`src/rtl/fm_bram_arb_pkg.sv`:
```
// fm_bram_arb_pkg: shared types for the feature-map BRAM arbiter
package fm_bram_arb_pkg;
  typedef enum logic [1:0] {IDLE, OWN0, OWN1} arb_state_t;
  typedef logic req_id_t;
  localparam int STAT_W = 32;
endpackage

```
`src/rtl/fm_bram_rr_pick.sv`:
```
// fm_bram_rr_pick: 2-way round-robin pick with bounded burst lock
module fm_bram_rr_pick import fm_bram_arb_pkg::*; #(
  parameter int MAX_BURST = 16,
  parameter int CW = $clog2(MAX_BURST + 1)
) (
  input  logic          v0,
  input  logic          v1,
  input  arb_state_t    state,
  input  req_id_t       last_grant,
  input  logic [CW-1:0] burst_cnt,
  output req_id_t       gnt_id,
  output logic          gnt_v
);
  localparam logic [CW-1:0] LAST = CW'(MAX_BURST - 1);
  req_id_t own;
  logic own_v, oth_v;
  always_comb begin
    own = state == OWN1;
    own_v = own ? v1 : v0;
    oth_v = own ? v0 : v1;
    gnt_v = v0 | v1;
    gnt_id = (state == IDLE) ? ((v0 & v1) ? ~last_grant : v1)
           : ((own_v & (~oth_v | (burst_cnt < LAST))) ? own : ~own);
  end
endmodule

```
`src/rtl/fm_bram_arbiter.sv`:
```
// fm_bram_arbiter: shares one single-port feature-map BRAM between two requesters.
// Define FM_BRAM_ARB_STATS_EN to add saturating grant/conflict counters.
module fm_bram_arbiter import fm_bram_arb_pkg::*; #(
  parameter int BRAM_ADDR_WIDTH = 20,
  parameter int BRAM_DATA_WIDTH = 64,
  parameter int MAX_BURST = 16
) (
  input  logic                       clk,
  input  logic                       rst,
  input  logic                       r0_valid,
  input  logic                       r1_valid,
  output logic                       r0_ready,
  output logic                       r1_ready,
  input  logic                       r0_we,
  input  logic                       r1_we,
  input  logic [BRAM_ADDR_WIDTH-1:0] r0_addr,
  input  logic [BRAM_ADDR_WIDTH-1:0] r1_addr,
  input  logic [BRAM_DATA_WIDTH-1:0] r0_wdata,
  input  logic [BRAM_DATA_WIDTH-1:0] r1_wdata,
  output logic                       r0_rvalid,
  output logic                       r1_rvalid,
  output logic [BRAM_DATA_WIDTH-1:0] r0_rdata,
  output logic [BRAM_DATA_WIDTH-1:0] r1_rdata,
  output logic                       bram_en,
  output logic                       bram_we,
  output logic [BRAM_ADDR_WIDTH-1:0] bram_addr,
  output logic [BRAM_DATA_WIDTH-1:0] bram_din,
  input  logic [BRAM_DATA_WIDTH-1:0] bram_dout
`ifdef FM_BRAM_ARB_STATS_EN
  ,
  output logic [STAT_W-1:0]          stat_grant0,
  output logic [STAT_W-1:0]          stat_grant1,
  output logic [STAT_W-1:0]          stat_conflict
`endif
);
  localparam int CW = $clog2(MAX_BURST + 1);
  localparam logic [CW-1:0] LAST = CW'(MAX_BURST - 1);
  arb_state_t state;
  req_id_t last_grant, gnt_id;
  logic gnt_v, acc, sel_we;
  logic [CW-1:0] burst_cnt;
  logic [BRAM_ADDR_WIDTH-1:0] addr_q, sel_addr;
  logic [BRAM_DATA_WIDTH-1:0] din_q, sel_din;
  fm_bram_rr_pick #(.MAX_BURST(MAX_BURST), .CW(CW)) u_pick (
    .v0(r0_valid), .v1(r1_valid), .state(state), .last_grant(last_grant),
    .burst_cnt(burst_cnt), .gnt_id(gnt_id), .gnt_v(gnt_v)
  );
  always_comb begin
    acc = gnt_v & ~rst;
    sel_we = gnt_id ? r1_we : r0_we;
    sel_addr = gnt_id ? r1_addr : r0_addr;
    sel_din = gnt_id ? r1_wdata : r0_wdata;
  end
  assign r0_ready = acc & ~gnt_id;
  assign r1_ready = acc & gnt_id;
  assign bram_en = acc;
  assign bram_we = acc & sel_we;
  // Address/data hold their last driven value on idle cycles to avoid toggling the BRAM pins
  assign bram_addr = acc ? sel_addr : addr_q;
  assign bram_din = acc ? sel_din : din_q;
  assign r0_rdata = bram_dout;
  assign r1_rdata = bram_dout;
  always_ff @(posedge clk or posedge rst)
    if (rst) begin
      state <= IDLE;
      last_grant <= 1'b1;
      burst_cnt <= '0;
      r0_rvalid <= 1'b0;
      r1_rvalid <= 1'b0;
      addr_q <= '0;
      din_q <= '0;
    end else begin
      r0_rvalid <= acc & ~gnt_id & ~sel_we;
      r1_rvalid <= acc & gnt_id & ~sel_we;
      if (acc) begin
        state <= gnt_id ? OWN1 : OWN0;
        last_grant <= gnt_id;
        burst_cnt <= (state != (gnt_id ? OWN1 : OWN0)) ? '0
                   : (burst_cnt == LAST) ? LAST : burst_cnt + CW'(1);
        addr_q <= sel_addr;
        din_q <= sel_din;
      end else begin
        state <= IDLE;
        burst_cnt <= '0;
      end
    end
`ifdef FM_BRAM_ARB_STATS_EN
  always_ff @(posedge clk or posedge rst)
    if (rst) begin
      stat_grant0 <= '0;
      stat_grant1 <= '0;
      stat_conflict <= '0;
    end else begin
      if (r0_ready && stat_grant0 != '1) stat_grant0 <= stat_grant0 + STAT_W'(1);
      if (r1_ready && stat_grant1 != '1) stat_grant1 <= stat_grant1 + STAT_W'(1);
      if (r0_valid && r1_valid && stat_conflict != '1) stat_conflict <= stat_conflict + STAT_W'(1);
    end
`endif
endmodule

```
`config.mk`:
```
export PLATFORM = ihp-sg13g2
export DESIGN_NAME = fm_bram_arbiter
export DESIGN_NICKNAME = d
export VERILOG_FILES = /design/src/rtl/fm_bram_arb_pkg.sv /design/src/rtl/fm_bram_rr_pick.sv /design/src/rtl/fm_bram_arbiter.sv
export SDC_FILE = /design/constraint.sdc
export NUM_CORES = 1
export LEC_CHECK = 0
export ABC_AREA = 1
export BUFFER_PORTS_ARGS = -buffer_cell sg13g2_buf_4
export CORE_MARGIN = 24
export CORE_UTILIZATION = 30
export DETAILED_ROUTE_END_ITERATION = 10
export GPL_ROUTABILITY_DRIVEN = 0
export PLACE_DENSITY_LB_ADDON = 0.1
export SYNTH_ARGS = -nofsm -noshare
export SYNTH_HDL_FRONTEND = slang
export SYNTH_SLANG_ARGS = --single-unit
```
`constraint.sdc`:
```
create_clock -name clk -period 3 [get_ports clk]
set_clock_uncertainty 0.15 [all_clocks]
set_input_delay 0 -clock clk [delete_from_list [all_inputs] [get_ports clk]]
set_output_delay 0 -clock clk [all_outputs]
set_load 0.02 [all_outputs]
```
`ihp-sg13g2_excerpts/config.mk`:
```
# Excerpt of ihp-sg13g2/config.mk
# A value set with ?= is a default, which the design's own settings replace.
export DONT_USE_CELLS += \
sg13g2_lgcp_1 \
sg13g2_sighold \
sg13g2_slgcp_1 \
sg13g2_dfrbp_2
export CORE_MARGIN ?= 17.5
export PLACE_DENSITY ?= 0.65
export MIN_ROUTING_LAYER    ?= Metal2
export MAX_ROUTING_LAYER    ?= Metal5
```
`ihp-sg13g2_excerpts/tech.lef`:
```
# Excerpt of ihp-sg13g2/lef/sg13g2_tech.lef
LAYER Metal1
  TYPE ROUTING ;
  DIRECTION HORIZONTAL ;
  PITCH 0.42 ;
  WIDTH 0.16 ;
END Metal1
LAYER Metal2
  TYPE ROUTING ;
  DIRECTION VERTICAL ;
  PITCH 0.48 ;
  WIDTH 0.20 ;
END Metal2
LAYER Metal3
  TYPE ROUTING ;
  DIRECTION HORIZONTAL ;
  PITCH 0.42 ;
  WIDTH 0.20 ;
END Metal3
LAYER Metal4
  TYPE ROUTING ;
  DIRECTION VERTICAL ;
  PITCH 0.48 ;
  WIDTH 0.20 ;
END Metal4
LAYER Metal5
  TYPE ROUTING ;
  DIRECTION HORIZONTAL ;
  PITCH 0.42 ;
  WIDTH 0.20 ;
END Metal5
# Excerpt of ihp-sg13g2/lef/sg13g2_stdcell.lef
SITE CoreSite
  CLASS CORE ;
  SIZE 0.48 BY 3.78 ;
END CoreSite
```
`ihp-sg13g2_excerpts/setRC.tcl`:
```
# Excerpt of ihp-sg13g2/setRC.tcl
# kohm/um and pF/um, for estimates until the routed wires are extracted.
set_layer_rc -layer Metal2 -resistance 2.53519E-03 -capacitance 1.69121E-04
set_layer_rc -layer Metal3 -resistance 1.54329E-03 -capacitance 1.82832E-04
set_layer_rc -layer Metal4 -resistance 6.31424E-04 -capacitance 1.66454E-04
set_layer_rc -layer Metal5 -resistance 6.84051E-04 -capacitance 8.57431E-05
set_wire_rc -signal -resistance 2.07259E-03 -capacitance 1.73072E-04
set_wire_rc -clock -resistance 2.48603E-03 -capacitance 1.44812E-04
```
`ihp-sg13g2_excerpts/cells.lib`:
```
/* Parts of the Liberty data used for synthesis and timing (excerpt, values as in the source). It
   holds, for a selection of cell families, the type with the most instances after synthesis of the
   first run. Some cells of the worst setup path after layout of the first run are included. Some of
   that path's arcs have their delay table, with only the index points near the path's slews and
   loads. The other tables are samples, cut to their first index points. Everything else is left
   out. */
/* ihp-sg13g2/lib/sg13g2_stdcell_typ_1p20V_25C.lib */
library (sg13g2_stdcell_typ_1p20V_25C) {
  delay_model : table_lookup;
  capacitive_load_unit (1,pf);
  leakage_power_unit : "1pW";
  time_unit : "1ns";
  voltage_unit : "1V";
  nom_temperature : 25;
  nom_voltage : 1.2;
  operating_conditions (sg13g2_stdcell_typ_1p20V_25C) {
    process : 1;
    temperature : 25;
    voltage : 1.2;
  }
  lu_table_template (TIMING_DELAY_7x7ds1) {
    variable_1 : input_net_transition;
    variable_2 : total_output_net_capacitance;
  }
  power_lut_template (passive_POWER_7x1ds1) {
    variable_1 : input_transition_time;
  }
  cell (sg13g2_buf_1) {
    area : 7.2576;
    cell_leakage_power : 110.317;
    pin (X) {
      direction : "output";
      function : "A";
      timing () {
        related_pin : "A";
        timing_sense : positive_unate;
        timing_type : combinational;
        cell_rise (TIMING_DELAY_7x7ds1) {
          index_1 ("0.0186, 0.0966, 0.174, 0.3294");
          index_2 ("0.001, 0.0234, 0.039, 0.0648");
          values ( \
            "0.0497009, 0.115315, 0.158891, 0.230819", \
            "0.0829743, 0.149228, 0.192875, 0.26469", \
            "0.103788, 0.170779, 0.214343, 0.286279", \
            "0.132908, 0.202704, 0.246186, 0.317797" \
          );
        }
      }
    }
    pin (A) {
      direction : "input";
      capacitance : 0.00226339;
    }
  }
  cell (sg13g2_dfrbpq_1) {
    area : 48.9888;
    cell_leakage_power : 510.516;
    pin (Q) {
      direction : "output";
      function : "IQ";
      timing () {
        related_pin : "CLK";
        timing_sense : non_unate;
        timing_type : rising_edge;
        cell_rise (TIMING_DELAY_7x7ds1) {
          index_1 ("0.0186, 0.0966");
          index_2 ("0.001, 0.0234");
          values ( \
            "0.156312, 0.221556", \
            "0.193883, 0.259702" \
          );
        }
      }
    }
    pin (CLK) {
      direction : "input";
      capacitance : 0.00276968;
      internal_power () {
        rise_power (passive_POWER_7x1ds1) {
          index_1 ("0.0186, 0.0966, 0.174");
          values ( \
            "0.0110468, 0.0106605, 0.0106869" \
          );
        }
      }
    }
    pin (D) {
      direction : "input";
      capacitance : 0.00141962;
    }
    pin (RESET_B) {
      direction : "input";
      capacitance : 0.00508666;
    }
    ff (IQ,IQN) {
      clear : "RESET_B'";
      clocked_on : "CLK";
      next_state : "D";
    }
  }
  cell (sg13g2_nand2_1) {
    area : 7.2576;
    cell_leakage_power : 81.2456;
    pin (Y) {
      direction : "output";
      function : "!(A*B)";
    }
    pin (A) {
      direction : "input";
      capacitance : 0.00288593;
    }
    pin (B) {
      direction : "input";
      capacitance : 0.00297812;
    }
  }
  cell (sg13g2_nand2_2) {
    area : 10.8864;
    pin (Y) {
      direction : "output";
      function : "!(A*B)";
      timing () {
        related_pin : "A";
        timing_sense : negative_unate;
        timing_type : combinational;
        cell_fall (TIMING_DELAY_7x7ds1) {
          index_1 ("0.0186, 0.0966");
          index_2 ("0.001, 0.0468");
          values ( \
            "0.027759, 0.128487", \
            "0.0486642, 0.169885" \
          );
        }
      }
      timing () {
        related_pin : "B";
        timing_sense : negative_unate;
        timing_type : combinational;
        cell_fall (TIMING_DELAY_7x7ds1) {
          index_1 ("0.0186, 0.0966, 0.174");
          index_2 ("0.001, 0.0468, 0.078");
          values ( \
            "0.0335398, 0.133185, 0.199677", \
            "0.0573555, 0.170153, 0.237361", \
            "0.0707263, 0.201703, 0.271956" \
          );
        }
      }
    }
    pin (A) {
      direction : "input";
      capacitance : 0.00559162;
    }
    pin (B) {
      direction : "input";
      capacitance : 0.00571313;
    }
  }
  cell (sg13g2_nand3_1) {
    area : 9.072;
    pin (Y) {
      direction : "output";
      function : "!(A*B*C)";
      timing () {
        related_pin : "B";
        timing_sense : negative_unate;
        timing_type : combinational;
        cell_rise (TIMING_DELAY_7x7ds1) {
          index_1 ("0.0186, 0.0966, 0.174");
          index_2 ("0.001, 0.0234");
          values ( \
            "0.0295372, 0.0930953", \
            "0.057047, 0.136423", \
            "0.0721303, 0.171405" \
          );
        }
      }
    }
    pin (A) {
      direction : "input";
      capacitance : 0.00287977;
    }
    pin (B) {
      direction : "input";
      capacitance : 0.00300949;
    }
    pin (C) {
      direction : "input";
      capacitance : 0.00297917;
    }
  }
  cell (sg13g2_nor2b_2) {
    area : 12.7008;
    pin (Y) {
      direction : "output";
      function : "!(A+!B_N)";
      timing () {
        related_pin : "A";
        timing_sense : negative_unate;
        timing_type : combinational;
        cell_rise (TIMING_DELAY_7x7ds1) {
          index_1 ("0.0186, 0.0966, 0.174");
          index_2 ("0.001, 0.0468, 0.078");
          values ( \
            "0.0307219, 0.166918, 0.257092", \
            "0.0513053, 0.202243, 0.292557", \
            "0.0617032, 0.235822, 0.327424" \
          );
        }
      }
    }
    pin (A) {
      direction : "input";
      capacitance : 0.00567165;
    }
    pin (B_N) {
      direction : "input";
      capacitance : 0.00268047;
    }
  }
}
```
* Word-level counts from Yosys, hierarchy flattened
Cells that the tools add are included.
Storage, ports and cells: bits in registers 94, bits of input ports 238, output and inout bits 218
Cells by class: $add $sub $neg 1, $lt $le $gt $ge 1, equality and inequality tests 3, muxes and demuxes 15, bitwise gates (word level) 16, reduce and logical (&&, ||, !) cells 1
Operators by type and width (count):
- $mux W64 | 2
- $mux W20 | 2
- $mux W5 | 3
- $and A1 B1 Y1 | 8
- $mux W1 | 6
- $not A1 Y1 | 6
- $add A5 B1 Y5 const B | 1
- $eq A5 B4 Y1 const B | 1
- $lt A5 B4 Y1 const B | 1
- $mux W2 | 2
- $eq A2 B2 Y1 const B | 1
- $logic_not A2 Y1 | 1
- $ne A2 B2 Y1 | 1
- $or A1 B1 Y1 | 2

* Depth between registers and ports, before layout
Gate-level depths: netlist of the first run.
word-level depth 11, gate-level depth with buffers 15, depth with buffers taken out 11

* Hierarchy
Synthesis of the first run repeated with hierarchy kept, for this count alone.
Unflattened totals: cell total of the unflattened synthesis 647, area total of the unflattened synthesis 9055.7 um^2
Modules (own cells, without submodules):
- fm_bram_arbiter | instances 1, cells each 628, area each 8899.6 um^2
- fm_bram_rr_pick | instances 1, cells each 19, area each 156.0 um^2

* Least setup slack after synthesis of the first run
Ideal clock, no wire load.
path kind input to register, start point input port rst, end point register addr_q[1], setup time 145 ps, arrival time 2289 ps, setup slack 416 ps, stages on the path 8, cells stage by stage inv_1 o21ai_1 buf_2 inv_1 buf_1 buf_1 nand3_1 nand3_1
On the way: cells in the longest elaborated chain, start to end 3
RTL lines:
- from (decl) | RTL line fm_bram_arbiter.sv:9 | input logic rst,
- $not A1 Y1 | RTL line fm_bram_arbiter.sv:49 | acc = gnt_v & ~rst;
- $and A1 B1 Y1 | RTL line fm_bram_arbiter.sv:49
- $mux W20
- via bram_addr[1] | RTL line fm_bram_arbiter.sv:26 | output logic [BRAM_ADDR_WIDTH-1:0] bram_addr,
- to (signal assigned) | RTL line fm_bram_arbiter.sv:80 | addr_q <= sel_addr;
- to (decl) | RTL line fm_bram_arbiter.sv:42 | logic [BRAM_ADDR_WIDTH-1:0] addr_q, sel_addr;
The timed path passes the listed nets, and every way through them passes these cells. A chain may end at the register's enable or synchronous reset.

* Worst setup path after layout of the first run
start point register burst_cnt[1], end point register din_q[38]
On the way: cells in the longest elaborated chain, start to end 7
RTL lines:
- from (decl) | RTL line fm_bram_arbiter.sv:41 | logic [CW-1:0] burst_cnt;
- from (signal assigned) | RTL line fm_bram_arbiter.sv:78 | burst_cnt <= (state != (gnt_id ? OWN1 : OWN0)) ? '0
- $lt A5 B4 Y1 | RTL line fm_bram_rr_pick.sv:23 | : ((own_v & (~oth_v | (burst_cnt < LAST))) ? own : ~own);
- $or A1 B1 Y1 | RTL line fm_bram_rr_pick.sv:23
- $and A1 B1 Y1 | RTL line fm_bram_rr_pick.sv:23
- $mux W1 | RTL line fm_bram_rr_pick.sv:23
- $mux W1 | RTL line fm_bram_rr_pick.sv:22 | gnt_id = (state == IDLE) ? ((v0 & v1) ? ~last_grant : v1)
- $mux W64 | RTL line fm_bram_arbiter.sv:52 | sel_din = gnt_id ? r1_wdata : r0_wdata;
- $mux W64
- to (signal assigned) | RTL line fm_bram_arbiter.sv:81 | din_q <= sel_din;
- to (decl) | RTL line fm_bram_arbiter.sv:43 | logic [BRAM_DATA_WIDTH-1:0] din_q, sel_din;
Every way passes these cells.

* Use of the excerpt's cells after synthesis of the first run
Instances and area:
- nand2_1 | count 173, total area 1255.6 um^2
- nand3_1 | count 170, total area 1542.2 um^2
- buf_1 | count 152, total area 1103.2 um^2
- dfrbpq_1 | count 94, total area 4604.9 um^2
- nand2_2 | count 6, total area 65.3 um^2
- nor2b_2 | count 1, total area 12.7 um^2
- other types (12) | count 51, total area 528.0 um^2
- total | count 647, total area 9111.9 um^2

* Slew, load and delay along the final worst setup path of the first run
Loads are pin plus wire capacitance. Wire resistance can move a delay away from a plain table lookup.
Start of the path: path kind register to register, launch clock arrival 0.2982 ns
Arc by arc:
- dfrbpq_1 | arc CLK -> Q, transitions rise -> rise, wire delay to the input 0.0000 ns, slew at the input 0.0292 ns, fanout 2, load capacitance 0.0104 pF, arc delay 0.1888 ns
- nand2_2 | arc B -> Y, transitions rise -> fall, wire delay to the input 0.0001 ns, slew at the input 0.0516 ns, fanout 3, load capacitance 0.0135 pF, arc delay 0.0722 ns
- nor2b_2 | arc A -> Y, transitions fall -> rise, wire delay to the input 0.0002 ns, slew at the input 0.0546 ns, fanout 2, load capacitance 0.0098 pF, arc delay 0.0678 ns
- nand2_2 | arc A -> Y, transitions rise -> fall, wire delay to the input 0.0001 ns, slew at the input 0.0620 ns, fanout 4, load capacitance 0.0171 pF, arc delay 0.0787 ns
- nand2_2 | arc A -> Y, transitions fall -> rise, wire delay to the input 0.0002 ns, slew at the input 0.0667 ns, fanout 2, load capacitance 0.0101 pF, arc delay 0.0480 ns
- nand2_1 | arc A -> Y, transitions rise -> fall, wire delay to the input 0.0001 ns, slew at the input 0.0383 ns, fanout 1, load capacitance 0.0038 pF, arc delay 0.0484 ns
- nand2_1 | arc A -> Y, transitions fall -> rise, wire delay to the input 0.0000 ns, slew at the input 0.0367 ns, fanout 1, load capacitance 0.0061 pF, arc delay 0.0433 ns
- nand2_2 | arc A -> Y, transitions rise -> fall, wire delay to the input 0.0000 ns, slew at the input 0.0386 ns, fanout 2, load capacitance 0.0102 pF, arc delay 0.0543 ns
- nand2_2 | arc B -> Y, transitions fall -> rise, wire delay to the input 0.0001 ns, slew at the input 0.0455 ns, fanout 5, load capacitance 0.0218 pF, arc delay 0.0657 ns
- buf_1 | arc A -> X, transitions rise -> rise, wire delay to the input 0.0001 ns, slew at the input 0.0595 ns, fanout 6, load capacitance 0.0287 pF, arc delay 0.1478 ns
- buf_1 | arc A -> X, transitions rise -> rise, wire delay to the input 0.0004 ns, slew at the input 0.1231 ns, fanout 8, load capacitance 0.0374 pF, arc delay 0.1952 ns
- buf_1 | arc A -> X, transitions rise -> rise, wire delay to the input 0.0012 ns, slew at the input 0.1582 ns, fanout 8, load capacitance 0.0302 pF, arc delay 0.1852 ns
- buf_1 | arc A -> X, transitions rise -> rise, wire delay to the input 0.0004 ns, slew at the input 0.1294 ns, fanout 8, load capacitance 0.0391 pF, arc delay 0.2019 ns
- nand3_1 | arc A -> Y, transitions rise -> fall, wire delay to the input 0.0007 ns, slew at the input 0.1648 ns, fanout 1, load capacitance 0.0034 pF, arc delay 0.1010 ns
- nand3_1 | arc B -> Y, transitions fall -> rise, wire delay to the input 0.0000 ns, slew at the input 0.0772 ns, fanout 2, load capacitance 0.0108 pF, arc delay 0.0830 ns
- dlygate4sd3_1 | arc A -> X, transitions rise -> rise, wire delay to the input 0.0001 ns, slew at the input 0.0672 ns, fanout 1, load capacitance 0.0062 pF, arc delay 0.3884 ns
End of the path: arrival time 2.2716 ns, data required time 3.0310 ns, setup slack 0.7594 ns

==> results.txt, run 1 <==
----------------------------------------------------
[Routing]
  Wire length after detailed routing ... 35600 um
  Length of routed wiring on Metal2 ... 19200 um
  Routed length per instance ... 33.4 um
  Number of remaining DRC errors ... 0
  DRT Pass-1 Iters ... 4
  Remaining antenna violation count after routing ... 0
  Via count normalized by instance count ... 5.24
  DRT iter0 DRCs ... 231
  Metal3 wire length ... 15500 um
  Amount of wire on Metal4 after detailed routing ... 878 um
  Via Count ... 5582

[Timing]
  Final setup violation count ... 0
  Setup total negative slack ... 0 ns
  Final hold slack ... -0.0165 ns
  Worst-margin pin slew ... 0.273 ns
  Hold Violations, Final ... 5
  Min Tclk post-route ... 2.24 ns
  Slew headroom ... 89.1%
  Fmax ... 446 MHz
  Final max-slew violation count ... 0
  Final clock period utilization by the worst path ... 74.7%
  Pins over their fanout limit ... 1
  Worst Slack Setup Final ... 0.759 ns
  RSZ-0062 raised after global routing ... false

[Floorplanning]
  Starting density of the core ... 30.7%
  Die outline height ... 222 um
  Overall die area ... 49400 um^2
  Top-level port count ... 456
  Core Footprint ... 29600 um^2
  Total number of tap cells ... 0
  Die boundary width ... 222 um
  Number of core rows ... 45

[Pwr]
  Power density of the placed cells ... 275 nW/um^2
  Maximum vdd ir drop ... 5.00 mV
  Post-layout total power ... 4.59 mW
  Leakage component of the power ... 999 nW

[Logic synthesis]
  Number of library cell types mapped by synthesis ... 18
  Synth Net Count ... 885
  Biggest area consumer among synthesized cells ... dfrbpq_1
  Yosys warning count ... 1
  Most frequent cell after synthesis ... nand2_1
  Area share of the largest cell type after synthesis ... 50.5%
  Top cells by instance count after synthesis ... 173 x nand2_1, 170 x nand3_1, 152 x buf_1
  Synth top area cells ... dfrbpq_1 51%, nand3_1 17%, nand2_1 14%
  Synthesis-stage register bit count ... 94
  Mapped cell area ... 9110 um^2
  Post-synthesis area per instance ... 14.1 um^2
  Mapped Cells ... 647
  Share of the yosys chip area belonging to registers ... 50.5%
  Leading register cell type out of synthesis ... dfrbpq_1

[Worst setup path]
  Delay of the slowest cell on the worst path ... 0.39 ns
  Worst path bufs/invs ... 5
  Startpoint kind of the worst setup timing path ... register
  Most common cell on crit path ... nand2_2
  Req. time, crit path ... 3.03 ns
  Worst Setup Path Type ... reg2reg
  RR Endpoint ... din_q[38]
  Startpoint of the worst setup timing path ... burst_cnt[1]
  Crit-path cells ... nand2_2 -> nor2b_2 -> nand2_2 -> nand2_2 -> nand2_1 -> nand2_1 -> nand2_2 -> nand2_2 -> buf_1 -> buf_1 -> buf_1 -> buf_1 -> nand3_1 -> nand3_1 -> dlygate4sd3_1
  Cell type of the slowest stage on the worst timing path ... dlygate4sd3_1
  Top delay family on crit path ... buffers and inverters
  Worst reg2reg startpoint ... burst_cnt[1]
  Register-to-register setup slack ... 0.76 ns
  Worst path arrival time ... 2.27 ns
  Maximum fanout count along the critical path ... 8
  Cells on worst reg2reg path ... 15
  Critical Path End Type ... register

[Placement]
  Cell count after placement ... 811
  Count of input and output buffers ... 263
  DPL Wire Length ... 25100 um
  Worst setup timing slack at the placement stage ... 1.12 ns
  Total placed instance area ... 12100 um^2

[Clock network]
  Number of buffers inserted during clock tree synthesis ... 17
  Count of clock tree sinks ... 94
  Clock input transition at the sequential cells of the worst setup and hold paths ... 0.03 ns
  Hold buffer count at CTS ... 168
  Buffer levels on the longest clock path ... 2
  Post-CTS setup buffers ... 0
  Number of H-tree branching levels ... 4
  Insertion delay of the later-clocked pin in the worst-skew pair ... 0.30 ns
  TritonCTS clock tree ... done
  Quantity of gates resized following cts ... 0
  Clock tree root buffer cell ... buf_8

[Global routing]
  Global-route wire length before repair ... 44800 um
  Gr usage total ... 8.31%
  Congestion Overflow GR ... 0
  Number of antenna violations at the first check in global routing ... 0
  Largest net degree at the start of global routing ... 17
  Number of global-route vias before repair ... 5833

[Job]
  Reported max-cap violation count ... 0

[Min path]
  Start point of the worst min-delay path ... r1_valid
  Instance count along the most critical hold path ... 6
  Worst hold path endpoint ... burst_cnt[3]
  Type of the worst min-delay path ... in2reg

[Layout]
  Ratio of cells with drive above 1 in the final layout ... 27.1%
  Total number of nets in the final design ... 1304
  Fin area ... 16700 um^2
  Area added between synthesis and finish ... 83.2%
  Antenna diodes ... 0
  Fin cells ... 1066

[Run status]
  Violated checks ... hold timing, fanout limit
  Outcome ... complete, but fails checks

----------------------------------------------------
worst register-to-register path, stage by stage, from the launching register on:
cell and delay [ns]:
dfrbpq_1 0.19, nand2_2 0.07, nor2b_2 0.07, nand2_2 0.08, nand2_2 0.05, nand2_1 0.05
nand2_1 0.04, nand2_2 0.05, nand2_2 0.07, buf_1 0.15, buf_1 0.20, buf_1 0.19
buf_1 0.20, nand3_1 0.10, nand3_1 0.08, dlygate4sd3_1 0.39
logic make-up after synthesis:
kind of cell | Yosys count | share of synthesized area [%]
and+or+nand+nor | 362 | 32.7
buffers and inverters | 178 | 15.4
DFF | 94 | 50.5
AOI/OAI and AO/OA | 13 | 1.35
final cells by class:
class / instances / area (um^2)
Fill cell: 1563 / 12900
Timing Repair Buffer: 567 / 8160
Sequential cell: 94 / 4600
Multi-Input combinational cell: 375 / 3100
Clock buffer: 17 / 749
Inverter: 11 / 59.9
Clock inverter: 2 / 10.9
through the flow:
step	utilization, %	hold WS, ns
floorplan	-	-0.0941
global placement	40.7	-0.150
detailed placement	40.7	-0.150
CTS	52.6	-0.206
global route	56.3	0.0263
finish	56.3	-0.0165
how the worst max path moves through the flow:
stage                           end  slack [ns]  cells after the start
after floorplan           addr_q[1]        0.42                      8
after global placement    din_q[33]        1.18                     14
after detailed placement  din_q[28]        1.12                     14
after CTS                 din_q[28]        0.75                     15
after global routing      din_q[38]        0.50                     15
final                     din_q[38]        0.76                     15
power by group:
part / switching, mW / total (mW) / internal (mW)
Clock: 0.378 / 1.18 / 0.800
Sequential: 0.0353 / 2.03 / 1.99
Combinational: 0.612 / 1.39 / 0.774
layer usage:
metal   global-route usage [%]  up-vias  part of all wire, %
Metal5                       0        -                0.034
Metal4                    1.16        2                  2.5
Metal3                    11.6      100                   44
Metal2                    21.7     2582                   54
Metal1                       -     2898                    -
registers in the layout (all words and copies together), names as in the netlist:
name and count:
addr_q 20, burst_cnt 5, din_q 64, last_grant 1
r0_rvalid 1, r1_rvalid 1, state 2
placed cells by master, fill, tap and decap left out:
cell type	Yosys	final
nor2_1	6	6
a21oi_2	1	1
and2_1	1	1
buf_8	7	1
nand2_1	173	173
nand2_2	6	6
buf_16	0	16
nor2b_2	1	1
a21oi_1	8	8
o21ai_1	4	4
buf_1	152	68
nand3_1	170	170
inv_1	11	13
nor2_2	1	1
buf_4	1	263
nand2b_1	3	3
dfrbpq_1	94	94
dlygate4sd3_1	0	236
nand4_1	1	1
(Power assumes the default switching activity.)
==> run 2: changes to the inputs <==
- clock period: 3 -> 1.9 ns (I/O delays scaled with it)
==> results.txt, run 2 (same netlist as run 1, synthesis figures left out) <==
----------------------------------------------------
[Clock network]
  Count of clock tree sinks ... 94
  Number of buffers inserted during clock tree synthesis ... 17
  Number of H-tree branching levels ... 4
  Clock input transition at the sequential cells of the worst setup and hold paths ... 0.03 ns
  TritonCTS clock tree ... done
  Insertion delay of the later-clocked pin in the worst-skew pair ... 0.30 ns
  Buffer levels on the longest clock path ... 2
  Clock tree root buffer cell ... buf_8

[Layout]
  Leading cell type in the layout, fill and taps excluded ... buf_4
  Largest regs ... din_q x64, addr_q x20, burst_cnt x5
  Ratio of cells with drive above 1 in the final layout ... 30.1%
  Number of flip-flops in the largest register ... 64
  Antenna diodes ... 0
  Total number of nets in the final design ... 1329
  Fin cells ... 1091
  Fin area ... 17200 um^2
  Largest reg by FF count ... din_q
  Area added between synthesis and finish ... 88.7%
  Commonest non-fill, non-tap cells in the layout ... 265 x buf_4, 230 x dlygate4sd3_1, 170 x nand3_1
  Core Util, Final ... 58.0%

[Timing]
  Pins over their fanout limit ... 1
  Setup total negative slack ... 0 ns
  Slew headroom ... 86.2%
  Final max-slew violation count ... 0
  Hold Violations, Final ... 1
  Final clock period utilization by the worst path ... 94.4%
  Min Tclk post-route ... 1.79 ns
  Fmax ... 558 MHz
  RSZ-0062 raised after global routing ... true
  Final setup violation count ... 0
  Worst-margin pin slew ... 0.345 ns
  Final hold slack ... -0.00162 ns

[Routing]
  Via count normalized by instance count ... 5.39
  Number of remaining DRC errors ... 0
  Remaining antenna violation count after routing ... 0
  DRT Pass-1 Iters ... 4
  DRT iter0 DRCs ... 305
  Wire length after detailed routing ... 37600 um
  Via Count ... 5880
  Routed length per instance ... 34.5 um

[Pwr]
  Leakage component of the power ... 989 nW
  Power density of the placed cells ... 417 nW/um^2
  Post-layout total power ... 7.16 mW
  Maximum vdd ir drop ... 6.69 mV

[Floorplanning]
  Top-level port count ... 456
  Die boundary width ... 222 um
  Overall die area ... 49400 um^2
  Starting density of the core ... 30.7%
  Core Footprint ... 29600 um^2
  Total number of tap cells ... 0
  Die outline height ... 222 um
  Number of core rows ... 45

[Worst setup path]
  Most common cell on crit path ... nand2_2
  Maximum fanout count along the critical path ... 7
  Req. time, crit path ... 1.93 ns
  Cell type of the slowest stage on the worst timing path ... dlygate4sd3_1
  Worst path bufs/invs ... 3
  Startpoint kind of the worst setup timing path ... register
  Critical Path End Type ... register
  Worst path arrival time ... 1.82 ns
  Worst Setup Path Type ... reg2reg
  Top delay family on crit path ... buffers and inverters
  Delay of the slowest cell on the worst path ... 0.41 ns
  Crit-path cells ... nand2_2 -> nor2b_2 -> nand2_2 -> nand2_2 -> nand2_2 -> a21oi_2 -> nand2_2 -> buf_2 -> buf_1 -> nand3_1 -> nand3_1 -> dlygate4sd3_1

[Global routing]
  Gr usage total ... 9.23%
  Largest net degree at the start of global routing ... 17
  Congestion Overflow GR ... 0
  Number of antenna violations at the first check in global routing ... 0
  Global-route wire length before repair ... 49200 um
  Number of global-route vias before repair ... 5924

[Run status]
  Violated checks ... hold timing, fanout limit
  Outcome ... complete, but fails checks

[Placement]
  Total placed instance area ... 12100 um^2
  DPL Wire Length ... 25600 um
  Cell count after placement ... 819
  Count of input and output buffers ... 263

[Job]
  Reported max-cap violation count ... 0

[Min path]
  Type of the worst min-delay path ... in2reg

----------------------------------------------------
## run 2: metal layers
layer / GRT usage (%) / up-vias / wire, um
Metal1: - / 2959 / -
Metal2: 23.5 / 2803 / 20700
Metal3: 14.2 / 118 / 16100
Metal4: 0.306 / 0 / 726
Metal5: 0 / - / 0
## run 2: where the power goes
group	internal, mW	switching (mW)
registers	3.14	0.0615
clock network	1.26	0.604
logic	1.10	0.987
total	5.51	1.65
## run 2: area by class of cell
type,count,area [um^2]
Clock buffer,17,749
Clock inverter,2,10.9
Multi-Input combinational cell,375,3130
Inverter,11,61.7
Sequential cell,94,4610
Fill cell,1486,12400
Timing Repair Buffer,592,8640
## run 2: what timing repair did
| item | in CTS | in global routing |
|---|---|---|
| endpoints found under the hold margin | 224 | 82 |
| hold buffers | 168 | 71 |
| pin swaps | 0 | 3 |
| setup endpoints to repair | 62 | 104 |
| setup buffers | 0 | 14 |
| gates resized for setup | 7 | 58 |
## run 2: path summary, 6_finish.rpt
kind | start | end | slack, ns | cells past startpoint
worst max register to register | burst_cnt[1] | din_q[45] | 0.11 | 12
worst min register to register | burst_cnt[4] | burst_cnt[4] | 0.14 | 2
min in group asynchronous | rst | burst_cnt[0] | 0.01 | 3
worst min-delay path | r1_wdata[54] | din_q[54] | -0.002 | 4
max in group asynchronous | rst | din_q[22] | 0.40 | 7
worst max-delay path | burst_cnt[1] | din_q[45] | 0.11 | 12
## run 2: worst min-delay path, delay by kind of cell
kind | cells | cell delay, ns
AND/OR/NAND/NOR | 2 | 0.13
buffers and inverters | 2 | 0.25
## run 2: through the flow
step / hold slack (ns) / worst slack (ns)
3_5_place_dp: -0.150 / 0.199
5_1_grt: 0.00161 / -0.0312
6_report: -0.00162 / 0.107
3_3_place_gp: -0.150 / 0.259
2_1_floorplan: -0.0941 / 0.0330
4_1_cts: -0.252 / 0.00618
==> run 3: changes to the inputs <==
- CORE_UTILIZATION: 30 -> 38
==> results.txt, run 3 (same netlist as run 1, synthesis figures left out) <==
----------------------------------------------------
[Layout]
  Largest reg by FF count ... din_q
  Leading cell type in the layout, fill and taps excluded ... buf_4
  Antenna diodes ... 0
  Commonest non-fill, non-tap cells in the layout ... 278 x buf_4, 230 x dlygate4sd3_1, 172 x nand2_1
  Largest regs ... din_q x64, addr_q x20, burst_cnt x5
  Number of flip-flops in the largest register ... 64
  Area added between synthesis and finish ... 88.5%
  Total number of nets in the final design ... 1342
  Fin cells ... 1104
  Ratio of cells with drive above 1 in the final layout ... 28.9%

[Routing]
  Via count normalized by instance count ... 5.56
  Length of routed wiring on Metal2 ... 20600 um
  Number of remaining DRC errors ... 0
  Amount of wire on Metal4 after detailed routing ... 1370 um
  DRT Pass-1 Iters ... 4
  Metal3 wire length ... 16200 um
  DRT iter0 DRCs ... 445
  Wire length after detailed routing ... 38100 um
  Via Count ... 6137
  Routed length per instance ... 34.5 um
  Remaining antenna violation count after routing ... 0

[Pwr]
  Post-layout total power ... 7.14 mW
  Leakage component of the power ... 608 nW
  Power density of the placed cells ... 416 nW/um^2
  Maximum vdd ir drop ... 6.55 mV

[Job]
  Reported max-cap violation count ... 0

[Floorplanning]
  Die outline height ... 203 um
  Core Footprint ... 23400 um^2
  Overall die area ... 41100 um^2
  Top-level port count ... 456
  Starting density of the core ... 39.0%
  Number of core rows ... 40
  Die boundary width ... 203 um
  Total number of tap cells ... 0

[Clock network]
  Number of buffers inserted during clock tree synthesis ... 17
  Number of H-tree branching levels ... 4
  Count of clock tree sinks ... 94
  Insertion delay of the later-clocked pin in the worst-skew pair ... 0.30 ns
  Buffer levels on the longest clock path ... 2
  TritonCTS clock tree ... done
  Clock input transition at the sequential cells of the worst setup and hold paths ... 0.03 ns
  Clock tree root buffer cell ... buf_8

[Global routing]
  Largest net degree at the start of global routing ... 17
  Global-route wire length before repair ... 48300 um
  Number of global-route vias before repair ... 5867
  Gr usage total ... 10.8%
  Congestion Overflow GR ... 0
  Number of antenna violations at the first check in global routing ... 0

[Timing]
  RSZ-0062 raised after global routing ... true
  Hold Violations, Final ... 3
  Setup total negative slack ... -0.129 ns
  Final max-slew violation count ... 0
  Slew headroom ... 86.7%
  Fmax ... 497 MHz
  Worst Slack Setup Final ... -0.111 ns
  Worst-margin pin slew ... 0.335 ns
  Min Tclk post-route ... 2.01 ns
  Final hold slack ... -0.00409 ns
  Final setup violation count ... 2
  Final clock period utilization by the worst path ... 106%
  Pins over their fanout limit ... 1

[Placement]
  Worst setup timing slack at the placement stage ... 0.228 ns
  Cell count after placement ... 819
  DPL Wire Length ... 23900 um
  Count of input and output buffers ... 263

[Worst setup path]
  Startpoint kind of the worst setup timing path ... register
  Maximum fanout count along the critical path ... 3
  Register-to-register setup slack ... -0.11 ns
  Req. time, crit path ... 1.92 ns
  Worst path arrival time ... 2.03 ns
  Critical Path End Type ... register
  Worst Setup Path Type ... reg2reg

[Min path]
  Type of the worst min-delay path ... in2reg

[Run status]
  Outcome ... complete, but fails checks
  Violated checks ... hold timing, fanout limit, setup timing

----------------------------------------------------
-- run 3: cell types whose count changed in the layout (fill, tap and decap cells not counted), sizes merged --
cell / before / now
buf: 370 / 383
-- run 3: routing by layer --
metal | GRT usage [%] | part of all wire, %
Metal2 | 27.3 | 54
Metal3 | 16.4 | 42
Metal4 | 0.626 | 3.6
Metal5 | 0 | 0
-- run 3: where the power goes --
group / switching (mW) / internal, mW
sequential: 0.0606 / 3.14
combinational: 0.991 / 1.09
clock: 0.596 / 1.26
total: 1.65 / 5.50
-- run 3: worst paths after layout --
| check | startpoint | to | cells past startpoint |
|---|---|---|---|
| setup / recovery | burst_cnt[0] | burst_cnt[3] | 21 |
| hold / removal | r1_valid | burst_cnt[0] | 6 |
| setup reg to reg | burst_cnt[0] | burst_cnt[3] | 21 |
| hold reg to reg | burst_cnt[4] | burst_cnt[4] | 2 |
| max in group asynchronous | rst | din_q[11] | 7 |
| min in group asynchronous | rst | din_q[31] | 3 |
-- run 3: metrics by stage --
stage,area [um^2],utilization (%)
after floorplan,9110,-
final,17200,73.5
after global routing,17200,73.5
after CTS,15700,67.3
after detailed placement,12200,52.0
after global placement,12200,52.0
-- run 3: what timing repair did --
item	in CTS	in global routing
setup endpoints to repair	41	97
pin swaps	0	8
resized for setup	9	40
hold buffers	169	75
setup buffers	1	26
hold endpoints to repair	224	90
-- run 3: area by class of cell --
class                   count  area [um^2]
flip-flops and latches     94         4610
inverters                  11         61.7
multi-input cells         375         3100
clock buffers              17          749
clock inverters             2         10.9
repair buffers            605         8640
fillers                   935         6200
-- run 3: worst max-delay path, stage by stage, from the launching register on --
cell and delay [ns]:
dfrbpq_2 0.19, nand2_2 0.07, nor2b_2 0.07, nand2_2 0.09, buf_1 0.09, buf_1 0.07, buf_1 0.07, buf_1 0.07
buf_1 0.07, buf_1 0.06, buf_1 0.06, buf_1 0.08, buf_1 0.08, buf_1 0.08, buf_1 0.08, buf_1 0.07
buf_1 0.07, buf_1 0.07, buf_1 0.06, buf_1 0.08, o21ai_1 0.11, a21oi_1 0.05
